This design was run with a modified .lib file in place of the original IHP SG13G2 PDK's. Gate delays, capacitances and power were changed (see the excerpt below), so these are not the results of the original IHP SG13G2. The PDK's .lef, .gds and wire RC files are unchanged.

File: config.mk
export PLATFORM = ihp-sg13g2
export DESIGN_NAME = frame_capture
export DESIGN_NICKNAME = d
export VERILOG_FILES = /design/src/rtl/frame_capture.sv
export SDC_FILE = /design/constraint.sdc
export NUM_CORES = 1
export LEC_CHECK = 0
export BUFFER_PORTS_ARGS = -buffer_cell sg13g2_buf_2
export CORE_UTILIZATION = 35
export DETAILED_ROUTE_END_ITERATION = 10
export LIB_FILES = /design/modified/sg13g2_stdcell_typ_1p20V_25C.lib
export PLACE_DENSITY_LB_ADDON = 0.3
export SETUP_SLACK_MARGIN = 0.05
export SLEW_MARGIN = 5
export SYNTH_ARGS = -nofsm -noshare
export SYNTH_HDL_FRONTEND = slang
export SYNTH_SLANG_ARGS = --single-unit
File: constraint.sdc
create_clock -name clk -period 2.55 [get_ports clk]
set_clock_uncertainty 0.1 [all_clocks]
set_input_delay 0.255 -clock clk [delete_from_list [all_inputs] [get_ports clk]]
set_output_delay 0.255 -clock clk [all_outputs]
set_load 0.03 [all_outputs]
File: src/rtl/frame_capture.sv
// frame_capture: counts FRAME_BITS from frame_sync, latches the shift-register word and offers it over valid/ready.
module frame_capture #(
  parameter int FRAME_BITS = 16,
  parameter int CNT_W = 5
) (
  input  logic        clk,
  input  logic        rst,
  input  logic        enable,
  input  logic        frame_sync,
  input  logic [15:0] bus_in,
  output logic [15:0] data_out,
  output logic        data_valid,
  input  logic        data_ready,
  output logic        overrun,
  input  logic        clr_overrun,
  output logic        resync,
  output logic        busy,
  output logic [15:0] frame_count
);
  typedef enum logic {IDLE, SHIFT} state_t;
  localparam logic [15:0] MASK = 16'((32'd1 << FRAME_BITS) - 32'd1);
  localparam logic [CNT_W-1:0] LAST = CNT_W'(FRAME_BITS - 1);
  state_t state;
  logic [CNT_W-1:0] bit_cnt;
  logic done, ovr_set;
  always_comb begin
    done = (state == SHIFT) && (bit_cnt == LAST);
    ovr_set = done && data_valid && !data_ready;
  end
  always_ff @(posedge clk or posedge rst)
    if (rst) begin
      state <= IDLE;
      bit_cnt <= '0;
      data_out <= '0;
      data_valid <= 1'b0;
      overrun <= 1'b0;
      resync <= 1'b0;
      busy <= 1'b0;
      frame_count <= '0;
    end else begin
      resync <= 1'b0;
      overrun <= ovr_set | (overrun & ~clr_overrun);
      if (done) begin
        data_out <= bus_in & MASK;
        data_valid <= 1'b1;
        frame_count <= frame_count + 16'd1;
      end else if (data_valid && data_ready) data_valid <= 1'b0;
      if (state == IDLE) begin
        if (frame_sync && enable) begin
          state <= SHIFT;
          busy <= 1'b1;
          bit_cnt <= '0;
        end
      end else if (done) begin
        // a sync on the last bit chains straight into the next frame
        if (frame_sync && enable) bit_cnt <= '0;
        else begin
          state <= IDLE;
          busy <= 1'b0;
        end
      end else if (frame_sync) begin
        bit_cnt <= '0;
        resync <= 1'b1;
      end else bit_cnt <= bit_cnt + 1'b1;
    end
endmodule

File: ihp-sg13g2_excerpts/config.mk
# Some lines of ihp-sg13g2/config.mk
# The design's config.mk overrides what is set with ?=.
export DONT_USE_CELLS += \
sg13g2_lgcp_1 \
sg13g2_sighold \
sg13g2_slgcp_1 \
sg13g2_dfrbp_2
export MIN_ROUTING_LAYER    ?= Metal2
export MAX_ROUTING_LAYER    ?= Metal5
File: ihp-sg13g2_excerpts/tech.lef
# Some lines of ihp-sg13g2/lef/sg13g2_tech.lef
LAYER Metal1
  TYPE ROUTING ;
  DIRECTION HORIZONTAL ;
  PITCH 0.42 ;
  WIDTH 0.16 ;
END Metal1
LAYER Metal2
  TYPE ROUTING ;
  DIRECTION VERTICAL ;
  PITCH 0.48 ;
  WIDTH 0.20 ;
END Metal2
LAYER Metal3
  TYPE ROUTING ;
  DIRECTION HORIZONTAL ;
  PITCH 0.42 ;
  WIDTH 0.20 ;
END Metal3
LAYER Metal4
  TYPE ROUTING ;
  DIRECTION VERTICAL ;
  PITCH 0.48 ;
  WIDTH 0.20 ;
END Metal4
LAYER Metal5
  TYPE ROUTING ;
  DIRECTION HORIZONTAL ;
  PITCH 0.42 ;
  WIDTH 0.20 ;
END Metal5
# Some lines of ihp-sg13g2/lef/sg13g2_stdcell.lef
SITE CoreSite
  CLASS CORE ;
  SIZE 0.48 BY 3.78 ;
END CoreSite
File: ihp-sg13g2_excerpts/setRC.tcl
# Some lines of ihp-sg13g2/setRC.tcl
# kohm/um and pF/um, for estimates until the routed wires are extracted.
set_layer_rc -layer Metal2 -resistance 2.53519E-03 -capacitance 1.69121E-04
set_layer_rc -layer Metal3 -resistance 1.54329E-03 -capacitance 1.82832E-04
set_layer_rc -layer Metal4 -resistance 6.31424E-04 -capacitance 1.66454E-04
set_layer_rc -layer Metal5 -resistance 6.84051E-04 -capacitance 8.57431E-05
set_wire_rc -signal -resistance 2.07259E-03 -capacitance 1.73072E-04
set_wire_rc -clock -resistance 2.48603E-03 -capacitance 1.44812E-04
File: ihp-sg13g2_excerpts/modified/cells.lib
/* modified .lib: these are not the original PDK's values */
/* An excerpt, not the whole library; the values are the modified ones that the flow read. It holds,
   for a selection of cell families, the type with the most total area after synthesis of run 1.
   Some cells of the worst setup path after layout of run 1 are included. Delay tables are given for
   some arcs of that path, cut to the rows and columns near its slews and loads. Where several
   tables fit an arc's edges, the slowest sets its delay; tables that set no delay on this path are
   left out. Further tables are examples, with their first few index points only. Everything else is
   left out. */
/* /design/modified/sg13g2_stdcell_typ_1p20V_25C.lib (modified) */
library (sg13g2_stdcell_typ_1p20V_25C) {
  delay_model : table_lookup;
  capacitive_load_unit (1,pf);
  leakage_power_unit : "1pW";
  time_unit : "1ns";
  voltage_unit : "1V";
  nom_voltage : 1.2;
  power_lut_template (POWER_7x7ds1) {
    variable_1 : input_transition_time;
    variable_2 : total_output_net_capacitance;
  }
  lu_table_template (TIMING_DELAY_7x7ds1) {
    variable_1 : input_net_transition;
    variable_2 : total_output_net_capacitance;
  }
  power_lut_template (passive_POWER_7x1ds1) {
    variable_1 : input_transition_time;
  }
  cell (sg13g2_a221oi_1) {
    area : 14.5152;
    cell_leakage_power : 91.5565;
    pin (Y) {
      direction : "output";
      function : "!((A1*A2)+(B1*B2)+C1)";
      max_capacitance : 0.3;
      timing () {
        related_pin : "A1";
        timing_sense : negative_unate;
        timing_type : combinational;
        cell_rise (TIMING_DELAY_7x7ds1) {
          index_1 ("0.0186, 0.0966, 0.174");
          index_2 ("0.001, 0.0234");
          values ( \
            "0.136691, 0.393408", \
            "0.172975, 0.432384", \
            "0.198158, 0.461764" \
          );
        }
      }
    }
    pin (A1) {
      direction : "input";
      capacitance : 0.00299622;
    }
    pin (A2) {
      direction : "input";
      capacitance : 0.00303249;
    }
    pin (B1) {
      direction : "input";
      capacitance : 0.00295378;
    }
    pin (B2) {
      direction : "input";
      capacitance : 0.0030508;
    }
    pin (C1) {
      direction : "input";
      capacitance : 0.00288446;
    }
  }
  cell (sg13g2_and2_1) {
    area : 9.072;
    cell_leakage_power : 72.9333;
    pin (X) {
      direction : "output";
      function : "(A*B)";
      max_capacitance : 0.3;
      timing () {
        related_pin : "A";
        timing_sense : positive_unate;
        timing_type : combinational;
        cell_rise (TIMING_DELAY_7x7ds1) {
          index_1 ("0.0186, 0.0966");
          index_2 ("0.001, 0.0234");
          values ( \
            "0.079557, 0.162098", \
            "0.118185, 0.201894" \
          );
        }
      }
    }
    pin (A) {
      direction : "input";
      capacitance : 0.00246628;
    }
    pin (B) {
      direction : "input";
      capacitance : 0.00246004;
    }
  }
  cell (sg13g2_buf_1) {
    area : 7.2576;
    pin (X) {
      direction : "output";
      function : "A";
      max_capacitance : 0.3;
      timing () {
        related_pin : "A";
        timing_sense : positive_unate;
        timing_type : combinational;
        cell_rise (TIMING_DELAY_7x7ds1) {
          index_1 ("0.0186, 0.0966, 0.174, 0.3294");
          index_2 ("0.001, 0.0234, 0.039");
          values ( \
            "0.0631201, 0.14645, 0.201792", \
            "0.105377, 0.18952, 0.244951", \
            "0.131811, 0.216889, 0.272216", \
            "0.168793, 0.257434, 0.312656" \
          );
        }
      }
    }
    pin (A) {
      direction : "input";
      capacitance : 0.00187861;
    }
  }
  cell (sg13g2_buf_2) {
    area : 9.072;
    cell_leakage_power : 165.206;
    pin (X) {
      direction : "output";
      function : "A";
      max_capacitance : 0.6;
    }
    pin (A) {
      direction : "input";
      capacitance : 0.00217399;
    }
  }
  cell (sg13g2_dfrbpq_1) {
    area : 48.9888;
    cell_leakage_power : 439.044;
    pin (Q) {
      direction : "output";
      function : "IQ";
      max_capacitance : 0.3;
      timing () {
        related_pin : "CLK";
        timing_sense : non_unate;
        timing_type : rising_edge;
        cell_rise (TIMING_DELAY_7x7ds1) {
          index_1 ("0.0186, 0.0966, 0.174");
          index_2 ("0.001, 0.0234");
          values ( \
            "0.146933, 0.208263", \
            "0.18225, 0.24412", \
            "0.206379, 0.268135" \
          );
        }
      }
    }
    pin (CLK) {
      direction : "input";
      capacitance : 0.00268659;
      internal_power () {
        rise_power (passive_POWER_7x1ds1) {
          index_1 ("0.0186, 0.0966");
          values ( \
            "0.00916884, 0.00884821" \
          );
        }
      }
    }
    pin (D) {
      direction : "input";
      capacitance : 0.00137703;
    }
    pin (RESET_B) {
      direction : "input";
      capacitance : 0.00493406;
    }
    ff (IQ,IQN) {
      clear : "RESET_B'";
      clocked_on : "CLK";
      next_state : "D";
    }
  }
  cell (sg13g2_inv_1) {
    area : 5.4432;
    cell_leakage_power : 32.7617;
    pin (Y) {
      direction : "output";
      function : "!(A)";
      max_capacitance : 0.3;
      timing () {
        related_pin : "A";
        timing_sense : negative_unate;
        timing_type : combinational;
        cell_rise (TIMING_DELAY_7x7ds1) {
          index_1 ("0.0186, 0.0966");
          index_2 ("0.001, 0.0234");
          values ( \
            "0.0205647, 0.0848969", \
            "0.0398334, 0.127379" \
          );
        }
      }
    }
    pin (A) {
      direction : "input";
      capacitance : 0.0025807;
    }
  }
  cell (sg13g2_mux2_1) {
    area : 18.144;
    cell_leakage_power : 133.023;
    pin (X) {
      direction : "output";
      function : "(!S*A0)+(S*A1)";
      max_capacitance : 0.3;
      timing () {
        related_pin : "S";
        timing_sense : negative_unate;
        timing_type : combinational;
        when : "(A0 * !A1)";
        cell_fall (TIMING_DELAY_7x7ds1) {
          index_1 ("0.0966, 0.174, 0.3294");
          index_2 ("0.001, 0.0234");
          values ( \
            "0.251108, 0.347476", \
            "0.282168, 0.378363", \
            "0.326722, 0.423054" \
          );
        }
      }
      internal_power () {
        related_pin : "S";
        rise_power (POWER_7x7ds1) {
          index_1 ("0.0186, 0.0966, 0.174");
          index_2 ("0.001, 0.0234, 0.039");
          values ( \
            "0.00925831, 0.00964652, 0.00967457", \
            "0.00916514, 0.00953366, 0.00959323", \
            "0.00913331, 0.00942962, 0.00949246" \
          );
        }
      }
    }
    pin (A0) {
      direction : "input";
      capacitance : 0.00233566;
    }
    pin (A1) {
      direction : "input";
      capacitance : 0.00242307;
    }
    pin (S) {
      direction : "input";
      capacitance : 0.00424226;
    }
  }
  cell (sg13g2_nand2_1) {
    area : 7.2576;
    cell_leakage_power : 73.9335;
    pin (Y) {
      direction : "output";
      function : "!(A*B)";
      max_capacitance : 0.3;
    }
    pin (A) {
      direction : "input";
      capacitance : 0.00277049;
    }
    pin (B) {
      direction : "input";
      capacitance : 0.002859;
    }
  }
  cell (sg13g2_nand3b_1) {
    area : 12.7008;
    pin (Y) {
      direction : "output";
      function : "!(!A_N*B*C)";
      max_capacitance : 0.3;
      timing () {
        related_pin : "B";
        timing_sense : negative_unate;
        timing_type : combinational;
        cell_fall (TIMING_DELAY_7x7ds1) {
          index_1 ("0.0186, 0.0966, 0.174");
          index_2 ("0.001, 0.0234");
          values ( \
            "0.0905327, 0.309796", \
            "0.130455, 0.363762", \
            "0.157806, 0.413834" \
          );
        }
      }
    }
    pin (A_N) {
      direction : "input";
      capacitance : 0.00213366;
    }
    pin (B) {
      direction : "input";
      capacitance : 0.00285417;
    }
    pin (C) {
      direction : "input";
      capacitance : 0.00287025;
    }
  }
  cell (sg13g2_nor2_1) {
    area : 7.2576;
    pin (Y) {
      direction : "output";
      function : "!(A+B)";
      max_capacitance : 0.3;
      timing () {
        related_pin : "A";
        timing_sense : negative_unate;
        timing_type : combinational;
        cell_rise (TIMING_DELAY_7x7ds1) {
          index_1 ("0.3294, 0.6408, 1.263");
          index_2 ("0.001, 0.0234, 0.039");
          values ( \
            "0.0951468, 0.281754, 0.380377", \
            "0.114305, 0.35828, 0.473278", \
            "0.139868, 0.467284, 0.613384" \
          );
        }
      }
    }
    pin (A) {
      direction : "input";
      capacitance : 0.00237173;
    }
    pin (B) {
      direction : "input";
      capacitance : 0.00227687;
    }
  }
  cell (sg13g2_nor3_1) {
    area : 9.072;
    cell_leakage_power : 69.4114;
    pin (Y) {
      direction : "output";
      function : "!(A+B+C)";
      max_capacitance : 0.3;
    }
    pin (A) {
      direction : "input";
      capacitance : 0.00234856;
    }
    pin (B) {
      direction : "input";
      capacitance : 0.00235736;
    }
    pin (C) {
      direction : "input";
      capacitance : 0.00226103;
    }
  }
  cell (sg13g2_o21ai_1) {
    area : 9.072;
    cell_leakage_power : 105.111;
    pin (Y) {
      direction : "output";
      function : "!((A1+A2)*B1)";
      max_capacitance : 0.3;
      timing () {
        related_pin : "A1";
        timing_sense : negative_unate;
        timing_type : combinational;
        cell_rise (TIMING_DELAY_7x7ds1) {
          index_1 ("0.0186, 0.0966, 0.174");
          index_2 ("0.001, 0.0234");
          values ( \
            "0.0855571, 0.286243", \
            "0.122046, 0.327721", \
            "0.145772, 0.363219" \
          );
        }
      }
    }
    pin (A1) {
      direction : "input";
      capacitance : 0.00296696;
    }
    pin (A2) {
      direction : "input";
      capacitance : 0.00293973;
    }
    pin (B1) {
      direction : "input";
      capacitance : 0.00282447;
    }
  }
  cell (sg13g2_or4_1) {
    area : 14.5152;
    cell_leakage_power : 62.0545;
    pin (X) {
      direction : "output";
      function : "(A+B+C+D)";
      max_capacitance : 0.3;
      timing () {
        related_pin : "A";
        timing_sense : positive_unate;
        timing_type : combinational;
        cell_rise (TIMING_DELAY_7x7ds1) {
          index_1 ("0.0186, 0.0966, 0.174");
          index_2 ("0.001, 0.0234, 0.039");
          values ( \
            "0.0952455, 0.193439, 0.25574", \
            "0.155988, 0.253966, 0.316288", \
            "0.197963, 0.297682, 0.359777" \
          );
        }
      }
    }
    pin (A) {
      direction : "input";
      capacitance : 0.00186325;
    }
    pin (B) {
      direction : "input";
      capacitance : 0.00179795;
    }
    pin (C) {
      direction : "input";
      capacitance : 0.00177436;
    }
    pin (D) {
      direction : "input";
      capacitance : 0.00171525;
    }
  }
  cell (sg13g2_xnor2_1) {
    area : 14.5152;
    cell_leakage_power : 144.128;
    pin (Y) {
      direction : "output";
      function : "!(A^B)";
      max_capacitance : 0.3;
      timing () {
        related_pin : "A";
        timing_sense : non_unate;
        timing_type : combinational;
        cell_rise (TIMING_DELAY_7x7ds1) {
          index_1 ("0.0186, 0.0966, 0.174");
          index_2 ("0.001, 0.0234, 0.039");
          values ( \
            "0.0587478, 0.201328, 0.298455", \
            "0.0884928, 0.23607, 0.333589", \
            "0.106971, 0.266076, 0.364438" \
          );
        }
      }
      internal_power () {
        related_pin : "B";
        rise_power (POWER_7x7ds1) {
          index_1 ("0.0186, 0.0966");
          index_2 ("0.001, 0.0234");
          values ( \
            "0.00692055, 0.00689179", \
            "0.0066272, 0.00676435" \
          );
        }
      }
    }
    pin (A) {
      direction : "input";
      capacitance : 0.00444121;
    }
    pin (B) {
      direction : "input";
      capacitance : 0.00401976;
    }
  }
}
(results with the modified .lib)
# After elaboration in Yosys (flattened, before gate mapping)
# Cells that the tools add are included.
[word_totals]
input_bits = 22
reg_bits = 42
wordCells = 41
out_inout_bits = 36
[classes]
n_mux = 16
addsub = 2
bitwise = 3
eq_ne = 3
reduce_logical = 9
[ops]
columns = ["op", "n"]
rows = [
  ["two-way mux 5 bit", 4],
  ["adder 16 x 1 -> 16 bit, second input constant", 1],
  ["two-way mux 1 bit", 12],
  ["adder 5 x 1 -> 5 bit, second input constant", 1],
  ["equality test 5 x 4 -> 1 bit, second input constant", 1],
  ["logical AND 1 bit", 5],
  ["nonzero test 2 bit", 2],
  ["AND reduction 3 bit", 1],
  ["inequality test 2 x 1 -> 1 bit, second input constant", 1],
  ["inequality test 2 bit, second input constant", 1],
  ["bitwise AND 1 bit", 1],
  ["zero test 1 bit", 1],
  ["inverter 1 bit", 1],
  ["bitwise OR 1 bit", 1],
]

# Logic depth before layout (Yosys ltp)
# Gate-level depths: netlist of run 1.
[logic_depth]
depth_word = 5
depth_mapped = 5
mapped_depth_nobuf = 4

# Worst setup path after synthesis of run 1
# OpenSTA, ideal clock, no wires.
[synth_timing]
kind = "register to register"
start = "register bit_cnt[3]"
end = "register frame_count[13]"
setup_time_ns = 0.120
synth_period_minus_slack_ns = 1.416
arrival_time_ns = 1.196
path_stages_with_launch = 6
setup_slack_ns = 1.134
path_buffers = 1
path_cell_list = "dfrbpq_1 nand3b_1 or4_1 buf_4 nor4_1 xor2_1"
[synth_between]
elab_chain_cells = 2
[synth_rtl]
columns = ["element", "line_no", "rtl"]
rows = [
  ["from (decl)", "24", "logic [CNT_W-1:0] bit_cnt;"],
  ["from (signal assigned)", "64", "end else bit_cnt <= bit_cnt + 1'b1;"],
  ["equality test 5 x 4 -> 1 bit", "27", "done = (state == SHIFT) && (bit_cnt == LAST);"],
  ["logical AND 1 bit", "27", ""],
  ["to (signal assigned)", "46", "frame_count <= frame_count + 16'd1;"],
  ["to (decl)", "18", "output logic [15:0] frame_count"],
]
# No other way between the ends.
# A chain may end at the register's enable or synchronous reset.

# Worst setup path in the final report of run 1
[layout_timing]
start = "register state"
end = "register data_out[0]"
[layout_between]
elab_chain_cells = 1
[layout_rtl]
columns = ["element", "line_no", "rtl"]
rows = [
  ["from (decl)", "23", "state_t state;"],
  ["from (signal assigned)", "32", "state <= IDLE;"],
  ["from (signal assigned)", "50", "state <= SHIFT;"],
  ["from (signal assigned)", "58", "state <= IDLE;"],
  ["logical AND 1 bit", "27", ""],
  ["to (signal assigned)", "44", "data_out <= bus_in & MASK;"],
  ["to (decl)", "11", "output logic [15:0] data_out,"],
]
# No other way between the ends.

# Use of the excerpt's cells after synthesis of run 1
[synth_cell_usage]
columns = ["lib_cell", "n", "total_area_um2"]
rows = [
  ["dfrbpq_1", 42, 2057.5],
  ["mux2_1", 16, 290.3],
  ["xnor2_1", 14, 203.2],
  ["nand2_1", 9, 65.3],
  ["nor3_1", 5, 45.4],
  ["a221oi_1", 3, 43.5],
  ["inv_1", 7, 38.1],
  ["o21ai_1", 4, 36.3],
  ["and2_1", 3, 27.2],
  ["nor2_1", 3, 21.8],
  ["buf_2", 2, 18.1],
  ["buf_1", 2, 14.5],
  ["or4_1", 1, 14.5],
  ["nand3b_1", 1, 12.7],
  ["other types (13)", 33, 373.7],
  ["total", 145, 3262.2],
]

# Worst setup path after layout of run 1, arc by arc
# Loads are pin plus wire capacitance. Wire resistance can move a delay away from a plain table lookup.
[layout_launch]
kind = "register to register"
launch_clock_arrival_ns = 0.2922
[layout_arcs]
columns = ["lib_cell", "pins", "edges", "input_wire_delay_ns", "in_slew_ns", "load_pF", "cell_delay_ns"]
rows = [
  ["dfrbpq_1", "CLK -> Q", "rise -> rise", 0.0000, 0.0530, 0.0215, 0.2187],
  ["nand3b_1", "B -> Y", "rise -> fall", 0.0001, 0.0886, 0.0225, 0.3493],
  ["nor2_1", "A -> Y", "fall -> rise", 0.0002, 0.3346, 0.0060, 0.1372],
  ["buf_1", "A -> X", "rise -> rise", 0.0001, 0.1076, 0.0378, 0.2442],
  ["buf_1", "A -> X", "rise -> rise", 0.0002, 0.2024, 0.0205, 0.2130],
  ["mux2_1", "S -> X", "rise -> fall", 0.0002, 0.1178, 0.0022, 0.2647],
]
[layout_path_end]
arrival_time_ns = 1.7200
required_ns = 2.6340
setup_slack_ns = 0.9140

(results with the modified .lib)
==> results of run 1 <==
-- how the worst min path moves through the flow --
stage	startpoint	end	slack (ns)	cells past startpoint
finish	frame_sync	bit_cnt[1]	0.06	2
global route	frame_sync	bit_cnt[1]	0.04	2
CTS	frame_sync	bit_cnt[1]	0.05	2
detailed placement	frame_count[15]	frame_count[15]	0.16	1
global placement	frame_count[15]	frame_count[15]	0.15	1
floorplan	bit_cnt[4]	bit_cnt[4]	0.16	1
-- per-layer routing --
| metal | vias up | track usage | routed length [um] |
|---|---|---|---|
| Metal1 | 699 | - | - |
| Metal2 | 538 | 0.1279 | 3368 |
| Metal3 | 7 | 0.07302 | 2394 |
| Metal4 | 0 | 0 | 23 |
| Metal5 | - | 0 | 0 |
-- power groups by stage --
| stage | Combinational [mW] | Clock (mW) | Sequential [mW] |
|---|---|---|---|
| after CTS | 0.0464 | 0.257 | 0.748 |
| after global routing | 0.0505 | 0.283 | 0.748 |
| after detailed placement | 0.0460 | 0 | 0.761 |
| final | 0.0451 | 0.247 | 0.748 |
| after global placement | 0.0458 | 0 | 0.760 |
| after floorplan | 0.0193 | 0 | 0.766 |
-- placed cells by master (no fill, tap or decap) --
cell,Yosys,layout
and4_1,1,1
buf_2,2,57
nand2_1,9,9
nand3b_1,1,1
a21oi_1,3,3
and3_1,1,1
mux2_1,16,16
buf_1,2,13
and2_1,3,3
nor4_2,1,1
xnor2_1,14,14
nor4_1,2,2
a22oi_1,3,3
nand2b_1,5,5
a221oi_1,3,3
or4_1,1,1
nand4_1,4,4
dfrbpq_1,42,42
o21ai_1,4,4
and3_2,1,1
xor2_1,4,4
nand3_1,6,6
nand2b_2,1,1
nor3_1,5,5
buf_4,1,9
nor2_1,3,3
inv_1,7,13
-- cells by family (layout without fill, tap and decap cells) --
logic type             Yosys count  in the layout
AND/OR/NAND/NOR                 44             44
AO/OA/AOI/OAI                   13             13
multiplexers                    16             16
buffers and inverters           12             92
flip-flops                      42             42
XOR/XNOR                        18             18
-- worst register-to-register path, stage by stage (launching register included) --
cell	delay [ns]
dfrbpq_1	0.22
nand3b_1	0.35
nor2_1	0.14
buf_1	0.24
buf_1	0.21
mux2_1	0.26
-- sequential cells by signal, indices dropped and copies added (netlist names) --
name         flops
bit_cnt          5
state            1
busy             1
frame_count     16
data_valid       1
data_out        16
overrun          1
resync           1
-- cell type report --
class                      instances  area (um2)  area share
clock inverter                     6       32.66    0.008186
multi-input combinational         91        1119      0.2806
clock buffer                       9       130.6     0.03274
timing repair buffer              70       611.5      0.1533
inverter                           7       38.10    0.009550
sequential                        42        2058      0.5157
-- through the flow --
stage | utilization | hold WS (ns) | std cells | area, um2
after floorplan | - | 0.1624 | 145 | 3262
after global placement | 0.4218 | 0.1524 | 210 | 3827
after detailed placement | 0.4218 | 0.1562 | 210 | 3827
after CTS | 0.4398 | 0.04693 | 225 | 3990
after global routing | 0.4398 | 0.04310 | 225 | 3990
final | 0.4398 | 0.06036 | 225 | 3990
==> flow_metrics.tcl, run 1 <==
set metrics [dict create \
    outcome "finished clean" \
    yosysMostFrequentCell "dfrbpq_1" \
    grt_pass1_vias 1348 \
    die_h_um 131.5 \
    synth.largest_area_cell "dfrbpq_1" \
    cts_buffer_depth 2 \
    crit_type "reg2reg" \
    fillers 553 \
    vdd_drop_max_uv 3315 \
    clock_sinks 42 \
    synth_seq_cells 42 \
    cpMaxStageDelayCell "nand3b_1" \
    wl_mm 5.785 \
    tightestPinTransition_ns 0.3346 \
    grt_first_pass_wirelength_mm 9.021 \
    cp-end-kind "flip-flop" \
    r2r-end "data_out[0]" \
    synth-simple-area-share 0.1313 \
    die-area_um2 17300 \
    dr.pass1.iters 4 \
    die_w_um 131.5 \
    synth_compound_area_frac 0.04279 \
    start_util 0.3596 \
    fin_crit_sh 0.6416 \
    pwr_density_cell_nw_per_um2 260.7 \
    io_buffers 57 \
    crit_top_cell "buf_1" \
    sequentialPowerShare 0.719 \
    ctsHtreeMaxLevel 3 \
    synth-seq-area-share 0.6307 \
    required_ns 2.63 \
    crit_fanout 8 \
    critPathTopFamily "simple AND/OR/NAND/NOR gates" \
    yosys.cell_types.count 27 \
    rrSetupSlack_ns 0.91 \
    finalNetCount 243 \
    yosys-top-cells-area "dfrbpq_1 63%, mux2_1 8.9%, xnor2_1 6.2%, nand2_1 2.0%, xor2_1 1.8%" \
    area_growth_pct 22.30 \
    hold_viol 0 \
    cp_cell_sequence "nand3b_1 > nor2_1 > buf_1 > buf_1 > mux2_1" \
    core_um2 9072 \
    worstSkewPairLatency_ns 0.30 \
    p_leak_nw 287.9 \
    r2r_start "state" \
    slew_headroom 0.8666 \
    io_pins 58 \
    internal_power_uw 864.8 \
    synth_fp_nets 167 \
    fmax_mhz 611.2 \
    min_period_ns 1.636 \
    switchingPower_uw 175.2 \
    dr.first_iter.drc_count 65 \
    syn-mean-instance-area_um2 22.50 \
    drv_slew 0 \
    report.final.setup_viol 0 \
    gp_congestion 0.4898 \
    diodes 0 \
    path_depth 5 \
    drc 0 \
    power.total_mw 1.040 \
    switching_share 0.1684 \
    hpwlAfterDp_mm 4.569 \
    synthMuxAreaShare 0.08899 \
    num_vias 1244 \
    fin_ws_ns 0.9140 \
    ys_top_cells_by_count "42 x dfrbpq_1, 16 x mux2_1, 14 x xnor2_1" \
    cts_made_buffers 9 \
    clockRootBuffer "buf_4" \
    drive_gt1_frac 0.3067 \
    power_frac_comb 0.043 \
    critPathLaunchType "flip-flop" \
    crit_buf_inv 2 \
    hold_buffers 0 \
    antenna_left 0 \
    path_clk_slew_ns 0.06 \
    synth_comb_area_leader "simple AND/OR/NAND/NOR gates" \
    synth_cells 145 \
    grt_setup_unrepaired "false" \
    crit_path_end "data_out[0]" \
    viasPerCell 5.529 \
    syn_area_um2 3262 \
    tap_cells 0 \
    yosysTopAreaCellShare 0.6307 \
    setup_tns_ns 0 \
    grt_max_degree 9 \
    ff2ff_path_depth 5 \
    track_usage 0.04847 \
    wl_per_cell_um 25.71 \
    ys.flop_type "dfrbpq_1" \
    antenna_found_initial 0 \
    synth_xor_area_frac 0.08009 \
    post-cts-setup-buffer-count 0 \
    slowest_delay_ns 0.35 \
    hp-class "in2reg" \
    crit_arrival_ns 1.72 \
    fp-row-count 25 \
    cts_resized 0 \
    drv_fanout 0 \
    cap_violations 0 \
    pre_cts_ws_ns 0.9087 \
    overflow 0 \
    yosys_warnings 1 \
    cts_tree "built" \
    pwr-share-clk 0.237 \
    crit_start "state" \
]
Note: power is estimated with default switching activity, not from simulation.
==> inputs of run 2 (changes only) <==
ABC_AREA = 1   (was default)
clock period = 1.6 ns   (was 2.55 ns; I/O delays follow)
(results with the modified .lib)
==> flow_metrics.tcl, run 2 <==
set metrics [dict create \
    fin_cells 328 \
    die_w_um 135 \
    drv_slew 0 \
    gp_congestion 0.4623 \
    die-area_um2 18230 \
    holdWs_ns 0.03255 \
    diodes 0 \
    hold_viol 0 \
    tap_cells 0 \
    grt_first_pass_wirelength_mm 10.09 \
    hold_path_depth 3 \
    yosys-top-cells-area "dfrbpq_1 59%, nor2_1 11%, inv_1 10%, a21oi_1 6.5%, xnor2_1 4.6%" \
    cts_made_buffers 9 \
    yosysMostFrequentCell "inv_1" \
    slew_headroom 0.8896 \
    wl_mm 6.491 \
    fin_crit_sh 0.8804 \
    dr.pass1.iters 4 \
    pwr_density_cell_nw_per_um2 414.9 \
    setup_tns_ns 0 \
    start_util 0.3584 \
    dr.first_iter.drc_count 57 \
    tightestPinTransition_ns 0.2767 \
    finalNetCount 346 \
    report.final.setup_viol 0 \
    ys_top_cells_by_count "65 x inv_1, 51 x nor2_1, 42 x dfrbpq_1" \
    required_ns 1.65 \
    drv_fanout 0 \
    ctsHtreeMaxLevel 3 \
    r2r_start "bit_cnt[0]" \
    final_cell_mix "71 x inv_1, 59 x buf_2, 51 x nor2_1, 42 x dfrbpq_1, 25 x a21oi_1" \
    io_pins 58 \
    p_leak_nw 291.5 \
    grt_pass1_vias 1657 \
    ys.flop_type "dfrbpq_1" \
    crit_arrival_ns 1.46 \
    track_usage 0.05021 \
    fillers 614 \
    yosys_warnings 1 \
    die_h_um 135 \
    fp-row-count 26 \
    worstSkewPairLatency_ns 0.28 \
    synth_cells 228 \
    antenna_left 0 \
    syn_area_um2 3500 \
    viasPerCell 5.003 \
    clock_sinks 42 \
    grt_setup_unrepaired "false" \
    grt_max_degree 9 \
    cap_violations 0 \
    synth.largest_area_cell "dfrbpq_1" \
    synth_fp_nets 250 \
    yosys.cell_types.count 15 \
    drc 0 \
    multi_input_area_um2 1067 \
    core_um2 9765 \
    critPathLaunchType "flip-flop" \
    synth-seq-area-share 0.5879 \
    vdd_drop_max_uv 3601 \
    outcome "finished clean" \
    io_buffers 57 \
    final_common_cell "inv_1" \
    num_vias 1641 \
    pre_cts_ws_ns 0.1343 \
    cp-end-kind "flip-flop" \
    crit_start "bit_cnt[0]" \
    min_period_ns 1.409 \
    yosysTopAreaCellShare 0.5879 \
    seq_area_um2 2058 \
    dp_cells 295 \
    antenna_found_initial 0 \
    clockRootBuffer "buf_4" \
    cts_tree "built" \
    path_clk_slew_ns 0.06 \
    crit_fanout 8 \
    crit_type "reg2reg" \
    fin_ws_ns 0.1913 \
    power.total_mw 1.890 \
    hpwlAfterDp_mm 4.970 \
    reg_top3 "data_out (16), frame_count (16), bit_cnt (5)" \
    hp-class "in2reg" \
    fmax_mhz 709.9 \
    drive_gt1_frac 0.2287 \
    area_growth_pct 30.17 \
    cts_buffer_depth 2 \
    worstHoldStart "bus_in[8]" \
    syn-mean-instance-area_um2 15.35 \
    ff2ff_path_depth 6 \
    overflow 0 \
    synth_seq_cells 42 \
    wl_per_cell_um 19.79 \
]
## run 2: final timing paths
check | slack [ns] | endpoint
max reg2reg | 0.19 | data_out[13]
max | 0.19 | data_out[13]
min in group asynchronous | 0.09 | frame_count[5]
min | 0.03 | data_out[8]
max in group asynchronous | 0.78 | data_out[8]
min reg2reg | 0.18 | bit_cnt[4]
## run 2: timing repair
item | in CTS | in global routing
endpoints found under the hold margin | 17 | 0
hold buffers | 17 | 0
pin swaps | 1 | 1
setup buffers | 2 | 0
setup endpoints to repair | 1 | 8
gates resized for setup | 0 | 3
## run 2: layer usage
layer | track usage | up-vias | routed length [um] | share of wire
Metal4 | 0 | 0 | 77 | 0.012
Metal2 | 0.1290 | 719 | 3568 | 0.55
Metal1 | - | 905 | - | -
Metal3 | 0.07779 | 17 | 2844 | 0.44
Metal5 | 0 | - | 0 | 0
## run 2: cell families after synthesis
| family | Yosys count | synth area share |
|---|---|---|
| xor+xnor | 11 | 0.04562 |
| buf+inv | 70 | 0.1115 |
| flops | 42 | 0.5879 |
| compound gates | 26 | 0.06790 |
| simple gates | 79 | 0.1871 |
## run 2: stage by stage
step | cell area [um2] | utilization
after floorplan | 3500 | -
after global placement | 4091 | 0.4190
after detailed placement | 4091 | 0.4190
after CTS | 4547 | 0.4656
after global routing | 4556 | 0.4666
final | 4556 | 0.4666
## run 2: critical path: stages, from the launching register on
cell and delay, ns:
dfrbpq_1 0.20, nand2_2 0.12, nor4_2 0.15, nand2_2 0.15
buf_1 0.20, buf_1 0.20, a21oi_1 0.15
## run 2: final cells by class
| cell class | instances | share of cell area |
|---|---|---|
| clock buffers | 9 | 0.02867 |
| inverters | 66 | 0.07925 |
| repair buffers | 89 | 0.1991 |
| flip-flops and latches | 42 | 0.4516 |
| multi-input cells | 116 | 0.2342 |
| clock inverters | 6 | 0.007168 |
## run 2: report_power, final
part	switching [mW]	internal, mW
registers	0.0270	1.25
logic	0.140	0.0880
clock network	0.226	0.163
total	0.393	1.50
